### src/rtl/pixel_serializer_pkg.sv
// Shared constants and types for the pixel serializer: default glyph geometry,
// the shifter state encoding and a counter-width helper.
package pixel_serializer_pkg;

  localparam int DEFAULT_WIDTH   = 8;
  localparam int DEFAULT_PIX_REP = 1;

  // The shifter is either waiting for a byte or holding one that is being shifted.
  typedef enum logic {
    ST_EMPTY = 1'b0,
    ST_SHIFT = 1'b1
  } ser_state_e;

  // Counter width for a 0..n-1 counter, never narrower than one bit.
  function automatic int cnt_width(input int n);
    return (n > 1) ? $clog2(n) : 1;
  endfunction

endpackage

### src/rtl/pixel_serializer_if.sv
// Glyph byte handshake between the character fetch path and the serializer.
//
// Handshake: the source drives data_in/data_valid, the serializer drives en_nxt
// (ready). A byte transfers on every rising edge where data_valid && en_nxt.
// en_nxt does not depend on data_valid, and the source may raise or drop
// data_valid freely; data_in is only sampled on a transfer edge.
interface pixel_serializer_if #(
  parameter int WIDTH = pixel_serializer_pkg::DEFAULT_WIDTH
);
  logic [WIDTH-1:0] data_in;
  logic             data_valid;
  logic             en_nxt;

  modport master (output data_in, output data_valid, input en_nxt);
  modport slave  (input data_in, input data_valid, output en_nxt);
endinterface

### src/rtl/pixel_serializer_pix_shift_reg.sv
// Shift datapath: the glyph byte being displayed, its bit counter and the
// horizontal-zoom repeat counter. Shifts MSB-first, one bit per PIX_REP enables.
module pixel_serializer_pix_shift_reg
  import pixel_serializer_pkg::*;
#(
  parameter int WIDTH   = DEFAULT_WIDTH,
  parameter int PIX_REP = DEFAULT_PIX_REP
) (
  input  logic             clk,
  input  logic             rst_n,
  input  logic             clear,
  input  logic             load,
  input  logic [WIDTH-1:0] load_data,
  input  logic             enable,
  output logic             msb,
  output logic             last
);

  localparam int CW = cnt_width(WIDTH);
  localparam int RW = cnt_width(PIX_REP);
  localparam logic [CW-1:0] BIT_LAST = CW'(WIDTH - 1);
  localparam logic [RW-1:0] REP_LAST = RW'(PIX_REP - 1);

  logic [WIDTH-1:0] shreg;
  logic [CW-1:0]    bitcnt;
  logic [RW-1:0]    repcnt;

  // Clear beats load beats shift; counters return to zero explicitly at their ends.
  always_ff @(posedge clk or negedge rst_n) begin
    if (!rst_n) begin
      shreg  <= '0;
      bitcnt <= '0;
      repcnt <= '0;
    end else if (clear) begin
      bitcnt <= '0;
      repcnt <= '0;
    end else if (load) begin
      shreg  <= load_data;
      bitcnt <= '0;
      repcnt <= '0;
    end else if (enable) begin
      if (repcnt == REP_LAST) begin
        repcnt <= '0;
        shreg  <= {shreg[WIDTH-2:0], 1'b0};
        bitcnt <= (bitcnt == BIT_LAST) ? '0 : bitcnt + CW'(1);
      end else begin
        repcnt <= repcnt + RW'(1);
      end
    end
  end

  assign msb  = shreg[WIDTH-1];
  assign last = (bitcnt == BIT_LAST) && (repcnt == REP_LAST);

endmodule

### src/rtl/pixel_serializer.sv
// Glyph-row serializer: a holding register in front of a shift register turns
// fetched glyph bytes into a one-bit pixel stream for the RGB stage. Shifting
// advances only in the visible area; line_start flushes everything.
module pixel_serializer
  import pixel_serializer_pkg::*;
#(
  parameter int WIDTH   = DEFAULT_WIDTH,
  parameter int PIX_REP = DEFAULT_PIX_REP
) (
  input  logic                vga_clk,
  input  logic                reset,
  input  logic                display_area,
  input  logic                line_start,
  pixel_serializer_if.slave   pix,
  output logic                serial_output,
  output logic                underrun,
  output ser_state_e          dbg_state
);

  ser_state_e       state;
  ser_state_e       state_nxt;
  logic [WIDTH-1:0] hold;
  logic             hold_full;
  logic             underrun_q;
  logic             accept;
  logic             load;
  logic             take;
  logic             shift_en;
  logic             sh_msb;
  logic             sh_last;

  assign pix.en_nxt = !hold_full;
  assign accept     = pix.data_valid && !hold_full;

  // Shifter state register (state == ST_SHIFT is the shreg-full flag).
  always_ff @(posedge vga_clk or negedge reset) begin
    if (!reset) state <= ST_EMPTY;
    else        state <= state_nxt;
  end

  // Next state plus load/shift strobes; line_start suppresses all shifter activity.
  always_comb begin
    state_nxt = state;
    load      = 1'b0;
    take      = 1'b0;
    shift_en  = 1'b0;
    if (line_start) begin
      state_nxt = ST_EMPTY;
    end else begin
      case (state)
        ST_EMPTY: begin
          if (hold_full) begin
            load      = 1'b1;
            take      = 1'b1;
            state_nxt = ST_SHIFT;
          end
        end
        ST_SHIFT: begin
          if (display_area) begin
            if (sh_last && hold_full) begin
              // Seamless reload: the next byte's MSB follows with no gap pixel.
              load = 1'b1;
              take = 1'b1;
            end else begin
              shift_en = 1'b1;
              if (sh_last) state_nxt = ST_EMPTY;
            end
          end
        end
        default: state_nxt = ST_EMPTY;
      endcase
    end
  end

  // Holding register: written on accept, emptied by a transfer or a line flush.
  always_ff @(posedge vga_clk or negedge reset) begin
    if (!reset) begin
      hold      <= '0;
      hold_full <= 1'b0;
    end else begin
      if (accept) hold <= pix.data_in;
      if (line_start) hold_full <= accept;
      else            hold_full <= accept || (hold_full && !take);
    end
  end

  // Sticky underrun: visible pixel requested while the shifter was empty.
  always_ff @(posedge vga_clk or negedge reset) begin
    if (!reset)                                  underrun_q <= 1'b0;
    else if (line_start)                         underrun_q <= 1'b0;
    else if (display_area && state == ST_EMPTY)  underrun_q <= 1'b1;
  end

  pixel_serializer_pix_shift_reg #(
    .WIDTH  (WIDTH),
    .PIX_REP(PIX_REP)
  ) u_shift (
    .clk      (vga_clk),
    .rst_n    (reset),
    .clear    (line_start),
    .load     (load),
    .load_data(hold),
    .enable   (shift_en),
    .msb      (sh_msb),
    .last     (sh_last)
  );

  assign serial_output = (state == ST_SHIFT) && sh_msb;
  assign underrun      = underrun_q;
  assign dbg_state     = state;

endmodule
### src/flat_wrapper.sv
// flat-port wrapper written by rule: the top's interface ports become plain ports
module pixel_serializer_flat import pixel_serializer_pkg::*;
#(
  parameter int WIDTH   = DEFAULT_WIDTH,
  parameter int PIX_REP = DEFAULT_PIX_REP
)
  (vga_clk, reset, display_area, line_start, serial_output, underrun, dbg_state, pix_data_in, pix_data_valid, pix_en_nxt);
  pixel_serializer_if #(.WIDTH(WIDTH)) pix_i ();
  input  logic vga_clk;
  input  logic reset;
  input  logic display_area;
  input  logic line_start;
  output logic serial_output;
  output logic underrun;
  output ser_state_e dbg_state;
  input wire logic [$bits(pix_i.data_in)-1:0] pix_data_in;
  input wire logic [$bits(pix_i.data_valid)-1:0] pix_data_valid;
  output wire logic [$bits(pix_i.en_nxt)-1:0] pix_en_nxt;
  assign pix_i.data_in = pix_data_in;
  assign pix_i.data_valid = pix_data_valid;
  assign pix_en_nxt = pix_i.en_nxt;
  pixel_serializer #(.WIDTH(WIDTH), .PIX_REP(PIX_REP)) u_core (.vga_clk(vga_clk), .reset(reset), .display_area(display_area), .line_start(line_start), .pix(pix_i), .serial_output(serial_output), .underrun(underrun), .dbg_state(dbg_state));
endmodule
### config.mk
export PLATFORM = ihp-sg13g2
export DESIGN_NAME = pixel_serializer_flat
export DESIGN_NICKNAME = d
export VERILOG_FILES = /design/src/rtl/pixel_serializer_pkg.sv /design/src/rtl/pixel_serializer_if.sv /design/src/rtl/pixel_serializer_pix_shift_reg.sv /design/src/rtl/pixel_serializer.sv /design/src/flat_wrapper.sv
export SDC_FILE = /design/constraint.sdc
export NUM_CORES = 1
export LEC_CHECK = 0
export BUFFER_PORTS_ARGS = -buffer_cell sg13g2_buf_2
export CORE_AREA = 18 18 81 84
export CTS_BUF_LIST = sg13g2_buf_2 sg13g2_buf_4 sg13g2_buf_8
export DETAILED_ROUTE_END_ITERATION = 8
export DIE_AREA = 0 0 99 102
export HOLD_SLACK_MARGIN = 0.08
export PLACE_DENSITY = 0.64
export SYNTH_ARGS = -nofsm -noshare
export SYNTH_HDL_FRONTEND = slang
export SYNTH_SLANG_ARGS = --single-unit
export TNS_END_PERCENT = 20
### constraint.sdc
create_clock -name vga_clk -period 2.3 [get_ports vga_clk]
set_clock_uncertainty 0.1 [all_clocks]
set_input_delay 0.115 -clock vga_clk [delete_from_list [all_inputs] [get_ports vga_clk]]
set_output_delay 0.115 -clock vga_clk [all_outputs]
set_load 0.005 [all_outputs]
Word-level counts from Yosys, hierarchy flattened
Cells that the tools add are included.
- bitwise logic cells: 3
- muxes and demuxes: 29
- reductions and logical operators: 14
- equality and inequality tests: 3
- add/sub/neg operators: 2
- operator list (cell ; number):
    $mux W8 ; 3
    $mux W1 ; 19
    $mux W3 ; 5
    $logic_and A1 B1 Y1 ; 6
    $pmux W1 S2 ; 2
    $reduce_bool A2 Y1 ; 2
    $add A3 B1 Y3 const B ; 1
    $eq A3 B3 Y1 const B ; 1
    $ne A3 B2 Y1 const B ; 1
    $not A1 Y1 ; 3
    $reduce_and A3 Y1 ; 1
    $reduce_bool A3 Y1 ; 1
    $logic_not A1 Y1 ; 2
    $ne A2 B1 Y1 const B ; 1
    $reduce_and A2 Y1 ; 1
    $add A1 B1 Y1 const B ; 1
    $logic_or A1 B1 Y1 ; 1
- word-level logic and storage cells: 58
- output and inout bits: 4
- input bits: 13
- bits in registers: 23

Depth between registers and ports, before layout
Gate-level depths: netlist of the first run.
- word-level depth: 11
- depth in mapped cells: 5
- gate-level depth less buffers: 4

Hierarchy
From an unflattened synthesis of the first run, not the netlist that was laid out.
- cells, all modules: 91
- area, all modules: 1868.3 µm²
- modules (own cells, without submodules) (module ; area each (µm²) ; times used ; cells an instance ; sequential area each (µm²)):
    pixel_serializer_pix_shift_reg ; 1033.7 ; 1 ; 56 ; 538.9
    pixel_serializer ; 834.6 ; 1 ; 35 ; 538.9

Worst setup path before layout of the first run
Ideal clock, no wire load.
- kind: register to register
- from: register u_core.hold_full
- to: register u_core.u_shift.bitcnt[1]
- data required time: 2.062 ns
- path buffers: 1
- data arrival time: 0.838 ns
- stages on the path, launching flop included: 6
- library setup time: 0.138 ns
- path slack: 1.224 ns
- clock period less this slack: 1.076 ns
- path through: dfrbpq_1 > nand4_1 > nand4_1 > buf_4 > or3_1 > a221oi_1
- longest elaborated chain between the ends: 7
- elaborated cells between the ends (all ways): 15
- classes of those cells: eq/ne (1); mux (11); reduce/logical (3)
- ends and longest elaborated chain (element ; line ; text):
    start: declaration ; pixel_serializer.sv:23 ; logic hold_full;
    start signal: assignment ; pixel_serializer.sv:82 ; if (line_start) hold_full <= accept;
    start signal: assignment ; pixel_serializer.sv:83 ; else hold_full <= accept || (hold_full && !take);
    $logic_and A1 B1 Y1 ; pixel_serializer.sv:60 ; if (sh_last && hold_full) begin
    $mux W1 ; pixel_serializer.sv:60 ;
    $mux W1 ; pixel_serializer.sv:59 ; if (display_area) begin
    $pmux W1 S2 or $mux W1 (tied branches) ; pixel_serializer.sv:50 ; case (state)
    $mux W1 ; pixel_serializer.sv:47 ; if (line_start) begin
    $ne A3 B2 Y1 (no source line) (tied with other cells) ; n/a ;
    $reduce_and A2 Y1 (no source line) or $mux W3 (tied branches) ; n/a ;
    end signal: assignment ; pixel_serializer_pix_shift_reg.sv:45 ; bitcnt <= (bitcnt == BIT_LAST) ? '0 : bitcnt + CW'(1);
    end: declaration ; pixel_serializer_pix_shift_reg.sv:25 ; logic [CW-1:0] bitcnt;
Several ways; a longest one is shown, not always the timed one.
A chain may end at the register's enable or synchronous reset.

Worst setup path after layout of the first run
- from: input line_start
- to: register u_core.u_shift.shreg[7]
- longest elaborated chain between the ends: 3
- elaborated cells between the ends (all ways): 7
- classes of those cells: eq/ne (1); mux (3); bitwise (1); reduce/logical (2)
- ends and longest elaborated chain (element ; line ; text):
    start: declaration ; flat_wrapper.sv:12 ; input logic line_start;
    $mux W1 ; pixel_serializer.sv:47 ;
    $ne A2 B1 Y1 (no source line) or $reduce_bool A2 Y1 (tied branches) ; n/a ;
    $reduce_and A3 Y1 (no source line) ; n/a ;
    end signal: assignment ; pixel_serializer_pix_shift_reg.sv:38 ; shreg <= load_data;
    end signal: assignment ; pixel_serializer_pix_shift_reg.sv:44 ; shreg <= {shreg[WIDTH-2:0], 1'b0};
    end: declaration ; pixel_serializer_pix_shift_reg.sv:24 ; logic [WIDTH-1:0] shreg;
Several ways; a longest one is shown, not always the timed one.

==> results.ini, run 1 <==
[run_status]
outcome=complete, no violations

[logic_synthesis]
synth-seq-area-share=0.603
yosys_warnings=1
syn_avg_cell_area_um2=23.5
syn-cell-area_um2=1790
syn_inst=76
synth_nets=89
ys_ff_latch=22
synth_cell_types=17

[floorplan]
fp.dieH_um=102
initial_core_util=0.446
ios=17
core_um2=4010
taps=0
fp.dieW_um=99
design.die.area_um2=10100
rows=17

[cts]
tritoncts=built
h-tree-depth=2
clkLatencyLatePin_ps=200
cts-root-buf=buf_2
postCtsSetupBuffers=0
cts_num_sinks=22
cts.repair.resized=0
cts_buffers=5
clockBufferDepth=2
cts.clk_slew.worst_paths_ps=70

[critical_path]
worstRegToRegCells=4
worst_ep_required_time_ps=2280
arrival_ps=1380
crit_path_end_kind=flip-flop
rrSetupSlack_ps=920
worstPathMaxFanout=8
worst_setup_path_start_kind=input pin
worstSetupPathType=input pin to flip-flop

[placement]
place_congestion=0.454
dpl.hpwl_mm=2.03
dp_cells=94
port_buffers=16
placed_area_um2=1940

[sta]
slew_viol_final=0
drv_fanout=0
hold_viol=0
period_needed_ps=1400
rsz0062_at_grt=no
tightestPinTransition_ps=474
setup_viol=0
fin_crit_sh=0.608
setup-tns-final_ps=0
fmax_ghz=0.715
relSlewSlack=0.811

[power]
p_leak_nw=128
p_switching_mw=0.157
pwr-share-comb=0.157
pwr-share-clk=0.135
p_int_mw=0.787
peakVddDrop_mv=2.24
pwr-share-seq=0.707
total_power_mw=0.945
p_sw_frac=0.166
powerDensity_nw_per_um2=431

[drt]
vias=666
wl_per_cell_um=24.8
wl_metal3_mm=1.25
metal2Wirelength_mm=1.51
drc=0
wl_metal4_um=32
dr.pass1.iters=3
wirelength_mm=2.80
top_layer=Metal5
drtIter0Drc=13
drtAntennaViolNets=0
routed_via_density=5.89

[finish]
antenna_cells=0
fin_util=0.546
final_nets=126
final_layout_size_suffix_gt1_frac=0.204
fin_area_um2=2190
finalNonFillerCells=113
area_growth_pct=22.5

[global_routing]
grt_pass1_wl_mm=4.47
antenna_found_initial=0
globalRouteOverflowTotal=0
grtUsageTotal=0.0421
grt_max_degree=9
first_global_vias=705

[worst_hold_path]
whs_path_depth=4
hold_path.class=input pin to flip-flop

[run]
drv_cap=0

-- metal layers --
metal,track usage,vias to the layer above
Metal5,0,-
Metal3,0.0650,10
Metal4,0,2
Metal2,0.108,293
Metal1,-,361
-- worst paths after layout --
kind                                                        end                            startpoint
setup / recovery            u_core.u_shift.shreg[7]$_DFFE_PN0P_                            line_start
hold / removal             u_core.u_shift.bitcnt[2]$_DFFE_PN0P_                          display_area
setup reg to reg            u_core.u_shift.shreg[6]$_DFFE_PN0P_  u_core.u_shift.bitcnt[1]$_DFFE_PN0P_
hold reg to reg             u_core.u_shift.shreg[3]$_DFFE_PN0P_            u_core.hold[3]$_DFFE_PN0P_
max in group asynchronous   u_core.u_shift.shreg[3]$_DFFE_PN0P_                                 reset
min in group asynchronous   u_core.u_shift.shreg[4]$_DFFE_PN0P_                                 reset
-- through the flow --
stage / setup WS [ps] / hold slack, ps
floorplan: 1220 / 67.7
global placement: 977 / 172
detailed placement: 931 / 183
CTS: 904 / 107
global route: 799 / 105
finish: 902 / 108
-- state kept, by name, indices dropped and copies added (netlist names) --
| name | cells |
|---|---|
| u_core.hold_full | 1 |
| u_core.u_shift.bitcnt | 3 |
| u_core.dbg_state | 1 |
| u_core.underrun | 1 |
| u_core.u_shift.shreg | 8 |
| u_core.hold | 8 |
-- critical path, cell delays in order --
cell and delay (ps):
dlygate4sd3_1 360, buf_2 110, inv_1 50, nand4_1 230, buf_1 230, mux2_2 180, mux2_1 110
-- Yosys cell counts, drive strengths merged --
cell type / n / area share
mux2: 24 / 0.25
dfrbpq: 22 / 0.60
inv: 5 / 0.015
nand4: 4 / 0.024
buf: 3 / 0.017
nand2: 3 / 0.012
o21ai: 3 / 0.015
a21oi: 2 / 0.010
a221oi: 2 / 0.016
and2: 2 / 0.010
nor2: 2 / 0.0081
nor2b: 2 / 0.010
nand2b: 1 / 0.0051
or3: 1 / 0.0071
-- cell type report --
| class | instances | area, µm² |
|---|---|---|
| Fill cell | 215 | 1820 |
| Sequential cell | 22 | 1080 |
| Multi-Input combinational cell | 46 | 651 |
| Timing Repair Buffer | 33 | 377 |
| Clock buffer | 5 | 45.4 |
| Inverter | 5 | 27.2 |
| Clock inverter | 2 | 10.9 |
-- cell families after synthesis --
group / after synthesis / share of synthesized area
AO/OA/AOI/OAI: 7 / 0.0416
buffers and inverters: 8 / 0.0325
flip-flops: 22 / 0.603
multiplexers: 24 / 0.246
AND/OR/NAND/NOR: 15 / 0.0772
-- power groups by stage --
stage	Combinational [mW]	Clock [mW]	Sequential (mW)
5_1_grt	0.165	0.147	0.674
3_3_place_gp	0.133	0	0.676
3_5_place_dp	0.136	0	0.679
4_1_cts	0.151	0.130	0.670
6_report	0.149	0.128	0.668
2_1_floorplan	0.106	0	0.667
-- layout by cell type (no fill, tap or decap) --
master          n
mux2_1         22
dfrbpq_1       22
buf_2          21
dlygate4sd3_1  12
inv_1           7
buf_1           5
nand4_1         4
nand2_1         3
o21ai_1         3
and2_1          2
nor2b_1         2
a21oi_1         2
a221oi_1        2
mux2_2          2
nor2_1          2
nand2b_1        1
or3_1           1
-- timing repair --
| item | CTS | global route |
|---|---|---|
| hold buffers | 12 | 0 |
| hold endpoints to repair | 17 | 0 |
| setup endpoints to repair | 0 | 0 |
Note: power is estimated with default switching activity, not from simulation.
==> run 2, diff against run 1 <==
==> constraint.sdc (replaced) <==
create_clock -name vga_clk -period 1.4 [get_ports vga_clk]
set_clock_uncertainty 0.1 [all_clocks]
set_input_delay 0.07 -clock vga_clk [delete_from_list [all_inputs] [get_ports vga_clk]]
set_output_delay 0.07 -clock vga_clk [all_outputs]
set_load 0.005 [all_outputs]
==> run 2 against run 1 <==
Cell count up 0.88%. Final area up 0.58%. Flip-flop and latch count unchanged. Highest routed layer is now Metal4. Worst hold slack better by 85 ps. Worst setup slack worse by 800 ps. Core utilization up 0.32 points. Via count down 0.45%. Sequential share of layout area down 0.28 points. Register-to-register slack worse by 730 ps. Largest power group unchanged.
==> results.ini, run 2 (same netlist as run 1, synthesis figures left out) <==
[finish]
fin_util=0.549  ; +0.00317
layout_commonest_cell=buf_2
reg_top3=u_core.hold (8), u_core.u_shift.shreg (8), u_core.u_shift.bitcnt (3)
ff_latch_area_um2=1080  ; unchanged
fin_area_um2=2200  ; +0.58%
multi_input_area_um2=651  ; unchanged
fillCellCount=217  ; +0.93%
area_growth_pct=23.2
final_cell_mix=buf_2 (24), mux2_1 (22), dfrbpq_1 (22), dlygate4sd3_1 (12), inv_1 (7)
antenna_cells=0  ; unchanged
finalNonFillerCells=114  ; +0.88%
final_layout_size_suffix_gt1_frac=0.228  ; +0.0245
final_nets=127  ; +0.79%

[cts]
cts_buffers=5  ; unchanged
postCtsSetupBuffers=0  ; unchanged
cts.clk_slew.worst_paths_ps=60  ; about the same
h-tree-depth=2  ; unchanged
cts_num_sinks=22  ; unchanged
cts-root-buf=buf_2
clockBufferDepth=2  ; unchanged
tritoncts=built
clkLatencyLatePin_ps=200  ; about the same

[placement]
placed_area_um2=1950  ; +0.56%
port_buffers=16  ; unchanged
place_congestion=0.455  ; +0.13%
dpl.hpwl_mm=2.03  ; +0.14%
place_ws_ps=148  ; -782 ps
dp_cells=95  ; +1.1%

[drt]
routed_via_density=5.82  ; -1.3%
drc=0  ; unchanged
dr.pass1.iters=4  ; +1
drtAntennaViolNets=0  ; unchanged
drtIter0Drc=24  ; +11
vias=663  ; -0.45%
wl_per_cell_um=24.3  ; -2.0%
wirelength_mm=2.77  ; -1.1%

[power]
total_power_mw=1.55  ; +64%
pwr-share-seq=0.708  ; about the same
peakVddDrop_mv=3.48  ; +55%
p_int_mw=1.29  ; +64%
p_switching_mw=0.255  ; +62%
p_sw_frac=0.164  ; -0.00200
pwr-share-clk=0.134  ; about the same
p_leak_nw=127  ; -0.37%
pwr-share-comb=0.158  ; about the same
powerDensity_nw_per_um2=703  ; +63%

[floorplan]
rows=17  ; unchanged
ios=17  ; unchanged
taps=0  ; unchanged
core_um2=4010  ; unchanged
fp.dieW_um=99  ; unchanged
design.die.area_um2=10100  ; unchanged
initial_core_util=0.446  ; unchanged
fp.dieH_um=102  ; unchanged

[critical_path]
crit_path_end_kind=flip-flop
arrival_ps=1280  ; -100 ps
worstPathMaxFanout=8  ; unchanged
worstRegToRegCells=5  ; +1
worstSetupPathType=input pin to flip-flop
worst_setup_path_start_kind=input pin
worst_ep_required_time_ps=1380  ; -900 ps

[sta]
fmax_ghz=0.770
period_needed_ps=1300
slew_viol_final=0  ; unchanged
tightestPinTransition_ps=258  ; -216 ps
rsz0062_at_grt=no
drv_fanout=0  ; unchanged
whs_ps=193  ; +84.6 ps
setup_viol=0  ; unchanged
fin_crit_sh=0.928
layout_setup_ws_ps=100  ; -801 ps
setup-tns-final_ps=0  ; unchanged
hold_viol=0  ; unchanged
relSlewSlack=0.897  ; +0.0862

[global_routing]
antenna_found_initial=0  ; unchanged
grt_max_degree=9  ; unchanged
first_global_vias=744  ; +5.5%
grt_pass1_wl_mm=4.51  ; +0.81%
busiest_layer=Metal2
metal3_usage=0.0673  ; +0.00223
grt_use_metal4=0  ; unchanged
globalRouteOverflowTotal=0  ; unchanged
use_metal2=0.103  ; -0.00423
grtUsageTotal=0.0418  ; -0.000313

[run]
drv_cap=0  ; unchanged

[worst_hold_path]
whs_path_depth=2  ; -2
hold_path.class=flip-flop to flip-flop

[run_status]
outcome=complete, no violations

-- run 2: cell type report --
type                    instances  area share
clock buffers                   5      0.0206
clock inverters                 2     0.00494
multi-input cells              46       0.296
flip-flops and latches         22       0.489
repair buffers                 34       0.177
inverters                       5      0.0124
-- run 2: what timing repair did --
action                                 in CTS  in global routing
hold buffers                               12                  0
gates resized for setup                     0                  1
setup endpoints to repair                   0                  6
endpoints found under the hold margin      19                  0
-- run 2: power by group through the flow --
stage,Sequential [mW],Clock [mW],Combinational [mW]
2_1_floorplan,1.10,0,0.174
6_report,1.10,0.207,0.245
4_1_cts,1.10,0.209,0.247
5_1_grt,1.11,0.233,0.269
3_3_place_gp,1.11,0,0.220
3_5_place_dp,1.11,0,0.225
-- run 2: final timing paths --
kind | startpoint | to | slack [ps]
min reg2reg | u_core.underrun$_DFFE_PN0P_ | u_core.underrun$_DFFE_PN0P_ | 190
max in group asynchronous | reset | u_core.u_shift.bitcnt[0]$_DFFE_PN0P_ | 480
min | u_core.underrun$_DFFE_PN0P_ | u_core.underrun$_DFFE_PN0P_ | 190
max | line_start | u_core.u_shift.shreg[3]$_DFFE_PN0P_ | 100
max reg2reg | u_core.hold_full$_DFF_PN0_ | u_core.u_shift.shreg[3]$_DFFE_PN0P_ | 190
min in group asynchronous | reset | u_core.hold[5]$_DFFE_PN0P_ | 360
-- run 2: critical path, cell delays in order --
cell and delay (ps):
dlygate4sd3_1 360, buf_2 110, inv_1 50, nand4_1 220, buf_2 200, mux2_2 160, mux2_1 110
-- run 2: layer usage --
layer | share of wire | wire length, µm
Metal3 | 0.43 | 1200
Metal2 | 0.55 | 1520
Metal5 | 0 | 0
Metal4 | 0.017 | 48
==> run 3, diff against run 2 <==
--- a/config.mk
+++ b/config.mk
@@ -5,13 +5,15 @@
 export SDC_FILE = /design/constraint.sdc
 export NUM_CORES = 1
 export LEC_CHECK = 0
-export BUFFER_PORTS_ARGS = -buffer_cell sg13g2_buf_2
+export BUFFER_PORTS_ARGS = -buffer_cell sg13g2_buf_1
 export CORE_AREA = 18 18 81 84
 export CTS_BUF_LIST = sg13g2_buf_2 sg13g2_buf_4 sg13g2_buf_8
 export DETAILED_ROUTE_END_ITERATION = 8
 export DIE_AREA = 0 0 99 102
 export HOLD_SLACK_MARGIN = 0.08
+export MAX_ROUTING_LAYER = Metal4
 export PLACE_DENSITY = 0.64
+export SLEW_MARGIN = 10
 export SYNTH_ARGS = -nofsm -noshare
 export SYNTH_HDL_FRONTEND = slang
 export SYNTH_SLANG_ARGS = --single-unit
==> run 3 against run 2 <==
First-iteration DRC count is 17% lower. Combinational power is 2% lower. Global-route usage is 1.8 points higher. Largest power group unchanged.
==> results.ini, run 3 (same netlist as run 1, synthesis figures left out) <==
[floorplan]
core_um2=4010  ; unchanged
fp.dieW_um=99  ; unchanged
fp.dieH_um=102  ; unchanged
initial_core_util=0.446  ; unchanged
ios=17  ; unchanged
taps=0  ; unchanged
rows=17  ; unchanged
design.die.area_um2=10100  ; unchanged

[drt]
vias=650  ; -2.0%
wl_metal4_um=33  ; -31%
routed_via_density=5.65  ; -2.8%
wirelength_mm=2.75  ; -0.65%
drtAntennaViolNets=0  ; unchanged
drtIter0Drc=20  ; -17%
drc=0  ; unchanged
metal2Wirelength_mm=1.51  ; -0.79%
wl_metal3_mm=1.21  ; +0.67%
dr.pass1.iters=4  ; unchanged
wl_per_cell_um=23.9  ; -1.5%

[critical_path]
worst_ep_required_time_ps=1390  ; about the same
crit_path_end_kind=flip-flop
worstRegToRegCells=5  ; unchanged
rrSetupSlack_ps=180  ; about the same
worstSetupPathType=input pin to flip-flop
reg2reg_to=u_core.u_shift.shreg[3]$_DFFE_PN0P_
worst_setup_path_start_kind=input pin
worstPathMaxFanout=8  ; unchanged
arrival_ps=1290  ; about the same
crit_start=line_start
cp-endpoint=u_core.u_shift.shreg[3]$_DFFE_PN0P_
reg2reg_from=u_core.hold_full$_DFF_PN0_

[cts]
postCtsSetupBuffers=0  ; unchanged
cts_buffers=5  ; unchanged
clockBufferDepth=2  ; unchanged
tritoncts=built
h-tree-depth=2  ; unchanged
cts.clk_slew.worst_paths_ps=60  ; about the same
cts-root-buf=buf_2
cts_num_sinks=22  ; unchanged
clkLatencyLatePin_ps=200  ; about the same

[global_routing]
antenna_found_initial=0  ; unchanged
first_global_vias=730  ; -1.9%
grt_max_degree=9  ; unchanged
grtUsageTotal=0.0593  ; +0.0175
globalRouteOverflowTotal=0  ; unchanged
grt_pass1_wl_mm=4.62  ; +2.4%

[finish]
final_layout_size_suffix_gt1_frac=0.0783  ; -0.150
final_cell_mix=mux2_1 (22), dfrbpq_1 (22), buf_1 (20), dlygate4sd3_1 (13)
reg_top3=u_core.hold (8), u_core.u_shift.shreg (8), u_core.u_shift.bitcnt (3)
final_nets=128  ; +0.79%
area_growth_pct=22.4
antenna_cells=0  ; unchanged
fin_util=0.546  ; -0.00362

[sta]
relSlewSlack=0.901  ; +0.00340
layout_setup_ws_ps=93.1  ; -7.36 ps
hold_viol=0  ; unchanged
drv_fanout=0  ; unchanged
fmax_ghz=0.765  ; -0.56%
setup-tns-final_ps=0  ; unchanged
fin_crit_sh=0.933  ; +0.00526
setup_viol=0  ; unchanged
slew_viol_final=0  ; unchanged
tightestPinTransition_ps=249  ; -8.53 ps
whs_ps=227  ; +34.4 ps
period_needed_ps=1310  ; +7.36 ps
rsz0062_at_grt=no

[placement]
dpl.hpwl_mm=2.04  ; +0.31%
place_ws_ps=128  ; -19.8 ps
place_congestion=0.559  ; +23%
port_buffers=16  ; unchanged

[run_status]
outcome=complete, no violations

[worst_hold_path]
hold_path.class=flip-flop to flip-flop

[power]
p_leak_nw=129  ; +1.2%
peakVddDrop_mv=5.14  ; +48%
powerDensity_nw_per_um2=705  ; +0.27%

[run]
drv_cap=0  ; unchanged

-- run 3: timing repair --
action                                  in CTS  in global routing
hold buffers                                13                  0
endpoints found under the setup margin       0                  7
gates resized for setup                      0                  1
endpoints found under the hold margin       17                  0
-- run 3: how the worst min path moves through the flow --
stage | from | to | slack (ps) | cells after the start
final | u_core.hold[0]$_DFFE_PN0P_ | u_core.u_shift.shreg[0]$_DFFE_PN0P_ | 230 | 1
after global routing | u_core.hold[4]$_DFFE_PN0P_ | u_core.hold[4]$_DFFE_PN0P_ | 240 | 1
after CTS | u_core.hold[2]$_DFFE_PN0P_ | u_core.hold[2]$_DFFE_PN0P_ | 230 | 1
after detailed placement | pix_data_in[3] | u_core.hold[3]$_DFFE_PN0P_ | 160 | 2
after global placement | pix_data_in[6] | u_core.hold[6]$_DFFE_PN0P_ | 160 | 2
after floorplan | line_start | u_core.dbg_state$_DFF_PN0_ | 20 | 1
-- run 3: area by class of cell --
| type | instances | area (µm²) |
|---|---|---|
| Clock inverter | 2 | 10.9 |
| Clock buffer | 5 | 45.4 |
| Timing Repair Buffer | 35 | 376 |
| Fill cell | 212 | 1820 |
| Multi-Input combinational cell | 46 | 651 |
| Sequential cell | 22 | 1080 |
| Inverter | 5 | 27.2 |
-- run 3: critical path, cell delays in order --
cell,delay [ps]
dlygate4sd3_1,360
buf_1,130
inv_1,60
nand4_1,200
buf_2,200
mux2_2,160
mux2_1,120
-- run 3: report_power, final --
group,internal (mW),switching (mW)
combinational,0.170,0.0705
clock,0.0756,0.128
sequential,1.04,0.0538
-- run 3: metrics by stage --
step | power, mW | std cells | area (µm²)
final | 1.54 | 115 | 2190
after CTS | 1.55 | 115 | 2190
after floorplan | 1.27 | 76 | 1790
after global routing | 1.61 | 115 | 2190
after detailed placement | 1.34 | 95 | 1920
after global placement | 1.32 | 95 | 1920
-- run 3: metal layers --
layer / up-vias / track usage / share of wire
Metal2: 279 / 0.110 / 0.55
Metal5: - / - / 0
Metal3: 9 / 0.0661 / 0.44
Metal4: 0 / 0 / 0.012
Metal1: 362 / - / -
